--- src/rtl/calc_n.sv ---
// calc_n: NDIG-digit decimal calculator (+,-,*,/) with serial BCD scan-out of every result.
// Define CALC_DIV_EN to build the restoring divider; without it cmd 13 drives the block to ERR.
module calc_n #(
  parameter int NDIG = 8,
  parameter int DW   = 27
) (
  input  logic                    clock,
  input  logic                    reset,
  input  logic [3:0]              cmd,
  input  logic                    cmd_valid,
  output logic [1:0]              status,
  output logic [3:0]              data,
  output logic [$clog2(NDIG)-1:0] pos,
  output logic                    disp_valid
);
  localparam int PW = $clog2(NDIG);
  localparam int CW = $clog2(DW);

  localparam logic [3:0] OP_ADD = 4'd10;
  localparam logic [3:0] OP_SUB = 4'd11;
  localparam logic [3:0] OP_MUL = 4'd12;
  localparam logic [3:0] OP_DIV = 4'd13;
  localparam logic [3:0] C_EQ   = 4'd14;
  localparam logic [3:0] C_BS   = 4'd15;

  localparam logic [1:0] ST_ERR   = 2'b00;
  localparam logic [1:0] ST_BUSY  = 2'b01;
  localparam logic [1:0] ST_READY = 2'b10;

  function automatic logic [DW-1:0] pow10(input int n);
    logic [DW-1:0] v;
    v = DW'(1);
    for (int i = 0; i < n; i++) v = v * DW'(10);
    return v;
  endfunction

  localparam logic [DW-1:0] MAXV = pow10(NDIG) - DW'(1);
  localparam logic [DW-1:0] LIMV = pow10(NDIG - 1);

  typedef enum logic [2:0] {ENTRY_A, ENTRY_B, EXEC, SCAN, ERR} state_t;

  state_t          state_q, ret_q;
  logic [1:0]      status_q;
  logic [3:0]      data_q;
  logic [PW-1:0]   pos_q;
  logic            dv_q;
  logic [DW-1:0]   rega_q, regb_q, entry_q, scan_q;
  logic [3:0]      op_q;
  logic [CW-1:0]   iter_q;
  logic [2*DW-1:0] prod_q;
  logic            fresh_q;

  logic            accept;
  logic            op_bad;
  logic [DW-1:0]   digit_d, bksp_d, res_d;
  logic [DW:0]     add_d, mul_hi;
  logic [2*DW-1:0] mul_d, div_d;
  logic            res_err_d, done_d, last_iter;
  logic [3:0]      scan_dig;

  assign accept    = cmd_valid && (status_q == ST_READY);
  assign last_iter = (iter_q == CW'(DW - 1));
  assign scan_dig  = 4'(scan_q % DW'(10));

  // A result sitting in the entry register is replaced, not extended, by the next digit.
  assign digit_d = fresh_q            ? DW'(cmd) :
                   (entry_q >= LIMV)  ? entry_q  :
                   entry_q * DW'(10) + DW'(cmd);
  assign bksp_d  = entry_q / DW'(10);
  assign add_d   = {1'b0, rega_q} + {1'b0, regb_q};

  // Shift-add multiplier: upper half accumulates, multiplier bits retire from the bottom.
  assign mul_hi = {1'b0, prod_q[2*DW-1:DW]} + (prod_q[0] ? {1'b0, rega_q} : '0);
  assign mul_d  = {mul_hi, prod_q[DW-1:1]};

`ifdef CALC_DIV_EN
  assign op_bad = 1'b0;
  logic [DW:0]   div_r;
  logic [DW+1:0] div_s;
  assign div_r = {prod_q[2*DW-1:DW], prod_q[DW-1]};
  assign div_s = {1'b0, div_r} - {2'b00, regb_q};
  assign div_d = div_s[DW+1] ? {div_r[DW-1:0], prod_q[DW-2:0], 1'b0}
                             : {div_s[DW-1:0], prod_q[DW-2:0], 1'b1};
`else
  assign op_bad = (cmd == OP_DIV);
  assign div_d  = '0;
`endif

  always_comb begin
    res_d     = '0;
    res_err_d = 1'b0;
    done_d    = 1'b0;
    case (op_q)
      OP_ADD: begin
        res_d     = add_d[DW-1:0];
        res_err_d = add_d > {1'b0, MAXV};
        done_d    = 1'b1;
      end
      OP_SUB: begin
        res_d     = rega_q - regb_q;
        res_err_d = rega_q < regb_q;
        done_d    = 1'b1;
      end
      OP_MUL: begin
        res_d     = mul_d[DW-1:0];
        res_err_d = (mul_d[2*DW-1:DW] != '0) || (mul_d[DW-1:0] > MAXV);
        done_d    = last_iter;
      end
      default: begin
        res_d     = div_d[DW-1:0];
        res_err_d = (regb_q == '0);
        done_d    = last_iter;
      end
    endcase
  end

  always_ff @(posedge clock or posedge reset) begin
    if (reset) begin
      state_q  <= ENTRY_A;
      ret_q    <= ENTRY_A;
      status_q <= ST_READY;
      data_q   <= '0;
      pos_q    <= '0;
      dv_q     <= 1'b0;
      rega_q   <= '0;
      regb_q   <= '0;
      entry_q  <= '0;
      scan_q   <= '0;
      op_q     <= '0;
      iter_q   <= '0;
      prod_q   <= '0;
      fresh_q  <= 1'b0;
    end else begin
      case (state_q)
        ENTRY_A, ENTRY_B: begin
          if (accept) begin
            status_q <= ST_BUSY;
            state_q  <= SCAN;
            ret_q    <= state_q;
            if (cmd <= 4'd9) begin
              entry_q <= digit_d;
              scan_q  <= digit_d;
              fresh_q <= 1'b0;
            end else if (cmd == C_BS) begin
              entry_q <= bksp_d;
              scan_q  <= bksp_d;
              fresh_q <= 1'b0;
            end else if (cmd == C_EQ) begin
              if (state_q == ENTRY_A) begin
                scan_q <= entry_q;
              end else begin
                regb_q  <= entry_q;
                iter_q  <= '0;
                state_q <= EXEC;
                prod_q  <= (op_q == OP_MUL) ? {{DW{1'b0}}, entry_q} : {{DW{1'b0}}, rega_q};
              end
            end else if (state_q == ENTRY_B || op_bad) begin
              state_q <= ERR;
            end else begin
              rega_q  <= entry_q;
              op_q    <= cmd;
              entry_q <= '0;
              scan_q  <= '0;
              fresh_q <= 1'b0;
              ret_q   <= ENTRY_B;
            end
          end
        end
        EXEC: begin
          iter_q <= iter_q + CW'(1);
          prod_q <= (op_q == OP_MUL) ? mul_d : div_d;
          if (done_d) begin
            if (res_err_d) begin
              state_q <= ERR;
            end else begin
              entry_q <= res_d;
              scan_q  <= res_d;
              fresh_q <= 1'b1;
              ret_q   <= ENTRY_A;
              state_q <= SCAN;
            end
          end
        end
        SCAN: begin
          if (dv_q && pos_q == PW'(NDIG - 1)) begin
            dv_q     <= 1'b0;
            status_q <= ST_READY;
            state_q  <= ret_q;
          end else begin
            data_q <= scan_dig;
            pos_q  <= dv_q ? pos_q + PW'(1) : '0;
            dv_q   <= 1'b1;
            scan_q <= scan_q / DW'(10);
          end
        end
        default: begin
          status_q <= ST_ERR;
          dv_q     <= 1'b0;
          data_q   <= 4'hF;
        end
      endcase
    end
  end

  assign status     = status_q;
  assign data       = data_q;
  assign pos        = pos_q;
  assign disp_valid = dv_q;

endmodule

--- config.mk ---
export PLATFORM = asap7
export DESIGN_NAME = calc_n
export DESIGN_NICKNAME = d
export VERILOG_FILES = /design/src/rtl/calc_n.sv
export SDC_FILE = /design/constraint.sdc
export NUM_CORES = 1
export LEC_CHECK = 0
export BUFFER_PORTS_ARGS = -buffer_cell BUFx2_ASAP7_75t_R
export CORE_MARGIN = 1
export CORE_UTILIZATION = 37
export CORNER = TC
export DETAILED_ROUTE_END_ITERATION = 16
export GPL_TIMING_DRIVEN = 0
export PLACE_DENSITY = 0.62
export SLEW_MARGIN = 20
export SYNTH_ARGS = -nofsm -noshare
export SYNTH_HDL_FRONTEND = slang
export SYNTH_SLANG_ARGS = --single-unit
export TNS_END_PERCENT = 100
--- constraint.sdc ---
# times in ps, capacitances in fF
create_clock -name clock -period 2600 [get_ports clock]
set_input_delay 130 -clock clock [delete_from_list [all_inputs] [get_ports clock]]
set_output_delay 130 -clock clock [all_outputs]
set_load 2 [all_outputs]
# Word-level counts from Yosys, hierarchy flattened
# Cells that the tools add are included.
# word_totals
inputBits,7
ff_bits,188
n_memories,0
ramBits,0
rom_bits,0
latchBits,0
word_cells,153
# classes
reduce_logical,22
n_mux,69
n_addsub,6
eq_ne,25
bitwise_logic,8
mul,1
div,3
shifts,0
n_lt_le_gt_ge,5
# ops
op,n
$mux W27,17
$mux W54,6
$pmux W27 S3,2
$pmux W54 S2,1
$add A27 B27 Y28,2
$div A27 B4 Y27 const B,2
$pmux W27 S2,1
$mux W3,16
$gt A28 B27 Y1 const B,1
$add A27 B4 Y27,1
$ge A27 B24 Y1 const B,1
$gt A27 B27 Y1 const B,1
$logic_not A27 Y1,1
$lt A27 B27 Y1,1
$mod A27 B4 Y27 const B,1
$mul A27 B3 Y26 const B,1
$reduce_bool A27 Y1,1
$sub A27 B27 Y27,1
$mux W5,5
$eq A4 B4 Y1 const B,6
$reduce_and A6 Y1,4
$ne A2 B2 Y1 const B,9
$mux W1,10
$ne A5 B5 Y1 const B,2
other kinds (30),46

# Depth between registers and ports, before layout
# Gate-level depths: netlist (run 1).
# depth
word_depth,8
mapped_depth,54
depth_no_buf,49

# Worst setup path after synthesis (run 1)
# Ideal clock, no wire load.
# synth_path
kind,reg2reg
start,reg prod_q[0]
end,reg entry_q[4]
setup_time_ps,25.8
stages_incl_launch_ff,55
arrival_time_ps,1492.4
path_slack_ps,1081.8
n_path_buf,5
cell_sequence,DFFASRHQNx1 > BUFx2 > BUFx2 > BUFx2 > OR2x2 > FAx1 > FAx1 > INVx1 > FAx1 > INVx1 > FAx1 > FAx1 > INVx1 > FAx1 > FAx1 > FAx1 > INVx1 > FAx1 > [... 19 more ...] > OA21x2 > OA21x2 > OA21x2 > OR2x2 > AO21x1 > AO21x1 > OA21x2 > AND3x1 > OA21x2 > OA211x2 > OAI21x1 > NAND2x1 > OA211x2 > BUFx2 > AND2x2 > BUFx2 > OA211x2 > AOI21x1
# synth_via
elab_chain_len,7
word_cells_on_any_way,8
# synth_lines
item,line,source
from (decl),50,logic [2*DW-1:0] prod_q;
from (signal assigned),155,"prod_q <= (op_q == OP_MUL) ? {{DW{1'b0}}, entry_q} : {{DW{1'b0}}, rega_q};"
from (signal assigned),171,prod_q <= (op_q == OP_MUL) ? mul_d : div_d;
$mux W27 (*),73,"assign mul_hi = {1'b0, prod_q[2*DW-1:DW]} + (prod_q[0] ? {1'b0, rega_q} : '0);"
$add A27 B27 Y28 (*),73,
$gt A27 B27 Y1 or $reduce_bool A27 Y1 (tied branches),106,res_err_d = (mul_d[2*DW-1:DW] != '0) || (mul_d[DW-1:0] > MAXV);
$logic_or A1 B1 Y1 (*),106,
$pmux W1 S3 (*),93,case (op_q)
$ne A2 B2 Y1 (no line) (*),-,
$reduce_and A6 Y1 (no line) (*),-,
to (signal assigned),141,entry_q <= digit_d;
to (signal assigned),145,entry_q <= bksp_d;
to (signal assigned),176,entry_q <= res_d;
to (decl),47,"logic [DW-1:0] rega_q, regb_q, entry_q, scan_q;"
# Every way passes the cells marked *; elsewhere a longest branch is shown, timed or not.
# A chain may end at the register's enable or synchronous reset.

# Final worst setup path (run 1)
# layout_path
start,reg prod_q[0]
end,reg entry_q[25]
# Same word-level chain as after synthesis.

==> results of run 1 <==
[flip-flops by register name, indices dropped and copies added (netlist names), 4 cells and up]
register / flops
data: 4
op_q: 4
iter_q: 5
rega_q: 27
scan_q: 27
entry_q: 27
prod_q: 54
regb_q: 27
[worst register-to-register path: cells and delay by family (launching register included)]
kind	cells	stage delay (ps)
adders and majority gates	13	401
DFF	1	75
buffers and inverters	12	364
AOI/OAI and AO/OA	24	651
and+or+nand+nor	5	148
[cells in the final DEF, fill, tap and decap left out, types with 16 or more instances in the layout]
cell type    netlist  layout
AND4x1            51      51
AOI21x1          101     101
OA21x2           231     231
BUFx16f            0      17
FAx1              20      20
OR2x2             73      73
OR5x1             23      23
TIEHIx1            1     188
AO21x1           231     231
AO22x1            21      21
OR3x1            101     101
BUFx2            237     251
AO32x1            63      63
XOR2x2            32      32
MAJx2             74      74
AOI22x1           28      28
NOR2x1           103     103
XNOR2x2          154     154
AOI221x1          19      19
NAND2x1          185     185
DFFASRHQNx1      188     188
INVx1            184     183
AND3x1           109     109
OR4x1             26      26
OAI21x1           55      55
OA211x2          109     109
OA31x2            22      22
NOR3x1            16      16
AO221x1           94      94
AND2x2           191     191
AND5x1            35      35
AO31x2            18      18
OAI22x1           24      24
AOI211x1          21      21
OA22x2            27      27
[cells by family after synthesis]
| kind of cell | Yosys count | share of synthesized area [%] |
|---|---|---|
| xor+xnor | 188 | 8.23 |
| other cells | 1 | 0.0119 |
| buf+inv | 455 | 7.89 |
| flops | 188 | 19.4 |
| compound gates | 1113 | 37.0 |
| simple gates | 933 | 23.7 |
| fa+ha+maj | 94 | 3.76 |
[cell type report]
class / count / area [µm²] / area share [%]
plain buffers: 264 / 20.4 / 5.19
clock buffers: 23 / 6.44 / 1.64
clock inverters: 9 / 0.904 / 0.230
inverters: 191 / 8.54 / 2.17
multi-input cells: 2328 / 266 / 67.7
flip-flops and latches: 188 / 71.3 / 18.1
well taps: 291 / 8.49 / 2.16
tie cells: 188 / 8.22 / 2.09
repair buffers: 18 / 2.65 / 0.675
[worst max-delay path by stage]
| stage | start | end | slack, ps | cells after the start |
|---|---|---|---|---|
| 6_report | prod_q[0] | entry_q[25] | 933 | 54 |
| 5_1_grt | prod_q[0] | entry_q[24] | 871 | 54 |
| 4_1_cts | prod_q[0] | entry_q[24] | 941 | 54 |
| 3_5_place_dp | prod_q[0] | entry_q[8] | 950 | 54 |
| 3_3_place_gp | prod_q[0] | entry_q[8] | 950 | 54 |
| 2_1_floorplan | prod_q[0] | entry_q[4] | 1082 | 54 |
[layer usage]
layer / vias up / wire (µm)
M1: 11200 / -
M2: 17900 / 3910
M3: 2240 / 5460
M4: 129 / 1150
M5: 8 / 127
M6: 4 / 4
M7: - / 8
[where the power goes]
group          switching (mW)  internal, mW  leakage (nW)
sequential                  0        0.0602          32.9
clock                  0.0394        0.0542          11.2
combinational         0.00688       0.00283           393
total                  0.0463         0.117           437
[through the flow]
step	cells	setup WS, ps	hold slack (ps)
2_1_floorplan	3159	1082	55.6
3_3_place_gp	3464	950	58.0
3_5_place_dp	3468	950	57.8
4_1_cts	3500	941	51.0
5_1_grt	3500	871	51.7
6_report	3500	933	55.3
==> results.md, run 1 <==
* Status: complete, no violations
* Via-per-instance ratio at roughly 9.0
* Clock Pin Slew Worst Setup and Hold Paths at about 15 ps
* Sink Count at 188
* Flop2flop setup slack at between 900 and 1000 ps
* Worst-Skew Late Latency at 89 ps
* Fin area at around 400 µm²
* Number of global-route vias before repair at between 20000 and 30000
* Async S/R FF share, synth at 100%
* Post-CTS Setup Inserts at 0
* Post-synthesis cell type count at a little under 60
* I/O pin total at 17
* Crit share post-route at 64.1%
* Crit-path most repeated cell: OA21x2
* Layout fillers at slightly above 5000
* M2 Usage GRT at between 20% and 30%
* Busiest grt layer: M2
* Gr usage total at 11.1%
* Remaining Overflow, GRT at 0
* Most area-hungry cell type in the Yosys netlist: DFFASRHQNx1
* Core Area at just under 1000 µm²
* DRT antenna net count at 0
* Synth Area per Inst at 0.123 µm²
* RSZ-0062 raised after global routing: no
* Gpl congestion at approximately 0.65
* R2r startpoint: prod_q[0]
* DR iter-0 viols at about 830
* Type of the worst min-delay path: input port to asynchronous set/reset pin
* CTS buffer count at 17
* Core Rows at 116
* Grt M3 use at around a quarter
* Share of the synthesized area in the top cell type at around 20%
* Share of layout cells above drive strength 1 at around 41%
* Critical path's slowest cell: DFFASRHQNx1
* Initial Util at about 37%
* H-tree depth at 4
* Max incr delay on CP at between 70 and 80 ps
* R2r endpoint: entry_q[25]
* Area contributors post-synth: DFFASRHQNx1 (19%), XNOR2x2 (6.7%), OA21x2 (6.4%), AO21x1 (5.5%), BUFx2 (4.7%)
* Fmax at approximately 600 MHz
* Final Hold Viols at 0
* Cell Area, Placed at 386 µm²
* CP required at 2657 ps
* Min cycle time layout at between 1500 and 2000 ps
* P_leak at ~440 nW
* Wirelength per Cell at slightly above 3 µm
* Die Span Y at 33.5 µm
* Sequential area share after synthesis at around a fifth
* DRC at 0
* Crit. End Element: flip-flop
* Max Slew Vio Count at 0
* Pwr dens at 417 nW/µm²
* R2R depth at 54
* Skew final at ~11 ps
* Die area at between 1000 and 1500 µm²
* Setup violators final at 0
* Die Span X at around 33 µm
* Ys flop type: DFFASRHQNx1
* Kind of critical path: flip-flop to flip-flop
* VDD IR max at between 0.5 and 0.6 mV
* Largest net degree at the start of global routing at between 40 and 50
* DPL Wire Length at 8.30 mm
* Critical path arrival at around 1700 ps
* CTS tree: built
* Crit Path Max Fanout at 10
* Diodes inserted at 0
* CTS root buf: BUFx8
* GRT M4 Usage at roughly 2.4%
* Drt first pass iters at 4
* Post-CTS Resized at 0
* Routed WL at about 11 mm
* #FFs+latches synth at ~190
* Total power at about 0.16 mW
* Clock Path Buffers at 2
* Max cap viols at 0
* Final core occ at about two fifths
* Startpoint types: flip-flop
* YS warnings at 1
* Crit path max-delay family: compound AO/OA/AOI/OAI gates
* Post-synthesis cell count at around 3000
* Via count at about 31000
* Worst slew pin tran at 121 ps
* Post-synth top cells: BUFx2 (237), AO21x1 (231), OA21x2 (231), AND2x2 (191), DFFASRHQNx1 (188)
* Total Nets Final at between 3000 and 4000
* Layout area overhead at 7.29%
* I/O Buffers at 14
* Buf+Inv Stages, Crit Path at 12
* Mapped cell area at 367 µm²
* Cts hold-fix bufs at 0
* Slew HR at a little over 60%
* First-pass GRT wire length at 15.6 mm
* Setup TNS at 0 ps
* Top-count cell post-synth: BUFx2
No activity file was read; power rests on OpenSTA's default activity.
==> run 2: changes to the inputs <==
PLACE_DENSITY = 0.64   (was 0.62)
clock period = 1515 ps   (was 2600 ps; I/O delays follow)
==> run 2 against run 1 <==
Sequential power rose by 71%. Flip-flop and latch count did not move. First-iteration DRC count fell by 10%. Largest power group unchanged. Largest cell class unchanged. Die area did not move. Wire length fell by 1.9%. Combinational power rose by 70%. Non-clock buffer count rose by 18. Final area rose by 0.51%.
==> results.md, run 2 (synthesis gave the netlist of run 1 again) <==
* Slew HR at about three fifths
* Max Slew Vio Count at 0
* R2R depth at 52
* Most common cell after layout, fill and taps aside: BUFx2
* CTS buffer count at 17
* Worst slew pin tran at about 130 ps
* Remaining Overflow, GRT at 0
* I/O Buffers at 14
* Die Span Y at 33.5 µm
* H-tree depth at 4
* CTS root buf: BUFx8
* Crit-path most repeated cell: OA21x2
* Crit. End Element: flip-flop
* Number of global-route vias before repair at 26000
* DRT antenna net count at 0
* Max cap viols at 0
* Routed WL at around 10 mm
* Top reg by flops: prod_q
* Sink Count at approximately 190
* Final worst slack at 35.6 ps
* Layout area overhead at 7.83%
* Clock Pin Slew Worst Setup and Hold Paths at 14 ps
* Drt first pass iters at 5
* Max FFs per register at 54
* Via-per-instance ratio at 8.93
* DRC at 0
* Wirelength per Cell at 2.97 µm
* Share of layout cells above drive strength 1 at about two fifths
* Core Area at 984 µm²
* Pwr dens at 684 nW/µm²
* Die area at between 1000 and 1500 µm²
* DR iter-0 viols at ~740
* Cell Count, Final, Fillers Out at 3517
* Gpl congestion at 0.643
* Largest net degree at the start of global routing at 46
* R2r endpoint: entry_q[23]
* Worst-Skew Late Latency at about 86 ps
* Final hold slack at around 16 ps
* Startpoint types: flip-flop
* Critical path origin: prod_q[0]
* DP Worst Slack at -127 ps
* Status: complete, no violations
* CP required at roughly 1600 ps
* Total power at 0.270 mW
* R2r startpoint: prod_q[0]
* Flop2flop setup slack at between 30 and 40 ps
* Diodes inserted at 0
* DPL Wire Length at slightly above 8 mm
* Most frequent cells in the layout: BUFx2 (241), AO21x1 (231), OA21x2 (231)
* Setup violators final at 0
* Via count at between 30000 and 40000
* Fmax at slightly below 700 MHz
* CP endpoint: entry_q[23]
* Crit Path Max Fanout at 6
* Initial Util at between 30 and 40%
* Kind of critical path: flip-flop to flip-flop
* Clock Path Buffers at 2
* Min cycle time layout at ~1500 ps
* Type of the worst min-delay path: input port to asynchronous set/reset pin
* CTS tree: built
* Critical path's slowest cell: DFFASRHQNx1
* Final Hold Viols at 0
* Core Rows at roughly 120
* Die Span X at 33.5 µm
* Final core occ at 40.2%
* Total Nets Final at between 3000 and 4000
* I/O pin total at 17
* VDD IR max at 1.07 mV
* P_leak at between 400 and 500 nW
* Skew final at between 8 and 9 ps
* RSZ-0062 raised after global routing: yes
* Dpl cells at roughly 3500
* Gr usage total at between 10% and 20%
* Critical path arrival at around 1500 ps
* Max incr delay on CP at between 60 and 70 ps
* Crit share post-route at around 98%
* First-pass GRT wire length at 15.3 mm
## run 2: how the worst min path moves through the flow
stage             start         end  slack, ps
3_3_place_gp   ret_q[0]    ret_q[0]         58
3_5_place_dp   ret_q[0]    ret_q[0]         59
4_1_cts           reset  scan_q[23]         10
2_1_floorplan  ret_q[0]    ret_q[0]         56
5_1_grt           reset  scan_q[23]         14
6_report          reset  scan_q[23]         16
## run 2: layer usage
metal	share of wire [%]	wire length, µm	global-route usage, %
M2	36	3760	25.8
M5	1.9	195	1.67
M3	50	5210	22.5
M6	0.067	7	0
M7	0	0	0
M4	12	1270	2.76
## run 2: repair_timing
| item | in CTS | in global routing |
|---|---|---|
| pin swaps | 12 | 27 |
| hold buffers | 1 | 0 |
| gates cloned | 0 | 1 |
| setup endpoints to repair | 58 | 56 |
| hold endpoints to repair | 13 | 0 |
| gates resized for setup | 10 | 21 |
| setup buffers | 7 | 11 |
## run 2: where the power goes
part	internal (mW)	leakage [nW]	switching, mW	total, mW
clock network	0.0821	10.1	0.0675	0.150
registers	0.103	32.9	0	0.103
logic	0.00499	400	0.0118	0.0172
total	0.190	443	0.0793	0.270
## run 2: area by class of cell
| cell class | count | area (µm²) |
|---|---|---|
| tie cells | 188 | 8.22 |
| inverters | 191 | 8.56 |
| plain buffers | 262 | 21.0 |
| well taps | 291 | 8.49 |
| flip-flops and latches | 188 | 71.3 |
| clock inverters | 12 | 1.11 |
| fillers | 4906 | 589 |
| multi-input cells | 2328 | 267 |
| repair buffers | 38 | 4.51 |
| clock buffers | 19 | 5.58 |
## run 2: through the flow
step	cell area, µm²	setup TNS [ps]
after detailed placement	386	-4620
after floorplan	375	0
after global placement	384	-4048
final	395	0
after CTS	394	-0.731
after global routing	395	-281
## run 2: critical path: cells and delay by family, from the launching register on
| kind | cells | cell delay [ps] |
|---|---|---|
| AO/OA/AOI/OAI | 24 | 630 |
| adder cells (fa/ha/maj) | 14 | 444 |
| buffers and inverters | 9 | 184 |
| flip-flops | 1 | 70 |
| AND/OR/NAND/NOR | 5 | 114 |
==> run 3: changes to the inputs <==
CORE_MARGIN = 0.5   (was 1)
==> run 3 against run 2 <==
Utilization grew 0.15 points. Setup slack improved by 0.97 ps. Critical path type unchanged. Sequential power barely moved.
==> results.md, run 3 (synthesis gave the netlist of run 1 again) <==
* Switching power share of the total at 29.3%
* Startpoint types: flip-flop
* Gpl congestion at 0.639
* Dpl cells at 3468
* Total power at 0.278 mW
* Gr usage total at about an eighth
* DRT antenna net count at 0
* Diodes inserted at 0
* Crit. End Element: flip-flop
* Final worst slack at roughly 37 ps
* Routed WL at between 10 and 15 mm
* Drt first pass iters at 6
* Crit Path Max Fanout at 10
* Die area at 1050 µm²
* Max cap viols at 0
* First-pass GRT wire length at between 15 and 20 mm
* Most common cell after layout, fill and taps aside: BUFx2
* Setup violators final at 0
* Share of layout cells above drive strength 1 at 41.4%
* Worst slew pin tran at approximately 120 ps
* Sink Count at roughly 190
* Internal power at 0.196 mW
* Kind of critical path: flip-flop to flip-flop
* Clk pwr share at 56.6%
* Final Hold Viols at 0
* VDD IR max at 1.06 mV
* Initial Util at a little under two fifths
* I/O pin total at 17
* Sequential Power Share at a little under two fifths
* CTS tree: built
* Slew HR at between 60% and 70%
* Number of global-route vias before repair at 26000
* Min cycle time layout at approximately 1500 ps
* Pwr dens at around 700 nW/µm²
* Status: complete, no violations
* Type of the worst min-delay path: input port to asynchronous set/reset pin
* Top reg by flops: prod_q
* Remaining Overflow, GRT at 0
* Worst-Skew Late Latency at ~87 ps
* Fin area at between 300 and 400 µm²
* DP Worst Slack at -121 ps
* CP required at 1576 ps
* Core Area at roughly 980 µm²
* P_leak at around 440 nW
* Most frequent cells in the layout: BUFx2 (240), AO21x1 (231), OA21x2 (231)
* RSZ-0062 raised after global routing: yes
* Cell Count, Final, Fillers Out at approximately 3500
* Layout area overhead at 8.24%
* Max FFs per register at 54
* Die Span Y at between 30 and 40 µm
* DR iter-0 viols at around 900
* Power share of the combinational group at a little over 6%
* Via-per-instance ratio at ~8.9
* Fmax at 676 MHz
* Total Nets Final at between 3000 and 4000
* Max incr delay on CP at 73 ps
* Wirelength per Cell at about 3.0 µm
* Critical path's slowest cell: DFFASRHQNx1
* I/O Buffers at 14
* Clock Pin Slew Worst Setup and Hold Paths at ~15 ps
* Via count at between 30000 and 40000
* Crit share post-route at 97.6%
* CTS buffer count at 17
* Crit-path most repeated cell: OA21x2
* Max Slew Vio Count at 0
* Core Rows at 116
* DRC at 0
* Cell Area, Placed at between 300 and 400 µm²
* Largest net degree at the start of global routing at between 40 and 50
* Die Span X at ~32 µm
* Critical path arrival at around 1500 ps
* Skew final at 9.56 ps
* Psw at 0.0814 mW
* H-tree depth at 4
* CTS root buf: BUFx8
* Clock Path Buffers at 2
* DPL Wire Length at around 8.1 mm
==> run 3: cell types whose count changed in the layout (fill, tap and decap cells not counted), sizes merged <==
| cell | delta |
|---|---|
| INV | -4 |
| BUF | +3 |
| CKINVDC | +4 |
==> run 3: power by group through the flow <==
stage | Clock, mW | Sequential (mW) | Combinational, mW
floorplan | 0 | 0.107 | 0.0124
global placement | 0 | 0.107 | 0.0151
detailed placement | 0 | 0.106 | 0.0166
CTS | 0.158 | 0.103 | 0.0167
global route | 0.163 | 0.103 | 0.0178
finish | 0.157 | 0.103 | 0.0171
==> run 3: layer usage <==
metal	routed length, µm	track usage [%]	part of all wire, %	vias up
M1	-	-	-	11200
M2	3740	27.7	36	17800
M3	5260	24.1	50	2331
M4	1230	2.62	12	131
M5	202	1.83	1.9	12
M6	24	0.217	0.23	0
M7	0	0	0	-
==> run 3: what timing repair did <==
action | CTS | global route
pin swaps | 12 | 30
gates resized for setup | 11 | 27
endpoints found under the setup margin | 58 | 56
hold endpoints to repair | 1 | 0
setup buffers | 8 | 12
hold buffers | 1 | 0
cloned | 0 | 1
==> run 3: path summary, 6_finish.rpt <==
check	from	end	slack [ps]	cells after the start
hold / removal	reset	scan_q[23]	17	3
max in group asynchronous	reset	status[1]	1345	5
setup / recovery	prod_q[0]	entry_q[6]	37	52
hold reg to reg	ret_q[1]	ret_q[1]	58	1
setup reg to reg	prod_q[0]	entry_q[6]	37	52
min in group clock	cmd[0]	op_q[0]	30	2
==> run 3: area by class of cell <==
type / instances / area (µm²)
Clock buffer: 20 / 5.92
Buffer: 262 / 21.1
Fill cell: 4921 / 588
Multi-Input combinational cell: 2328 / 267
Sequential cell: 188 / 71.3
Timing Repair Buffer: 40 / 4.61
Tie cell: 188 / 8.22
Tap cell: 291 / 8.49
Clock inverter: 12 / 2.03
Inverter: 191 / 8.59
==> run 3: metrics by stage <==
stage               utilization, %  hold WS (ps)  TNS (ps)
finish                        40.3          17.1         0
global route                  40.3          16.2      -458
CTS                           40.1          16.2         0
detailed placement            39.2          58.7     -4363
global placement              39.0          57.8     -4120
floorplan                        -          55.6         0
==> run 3: critical path: cells and delay by family (launching register included) <==
kind	cells	cell delay (ps)
buf+inv	9	190
compound gates	24	626
fa+ha+maj	14	439
simple gates	5	114
flops	1	73
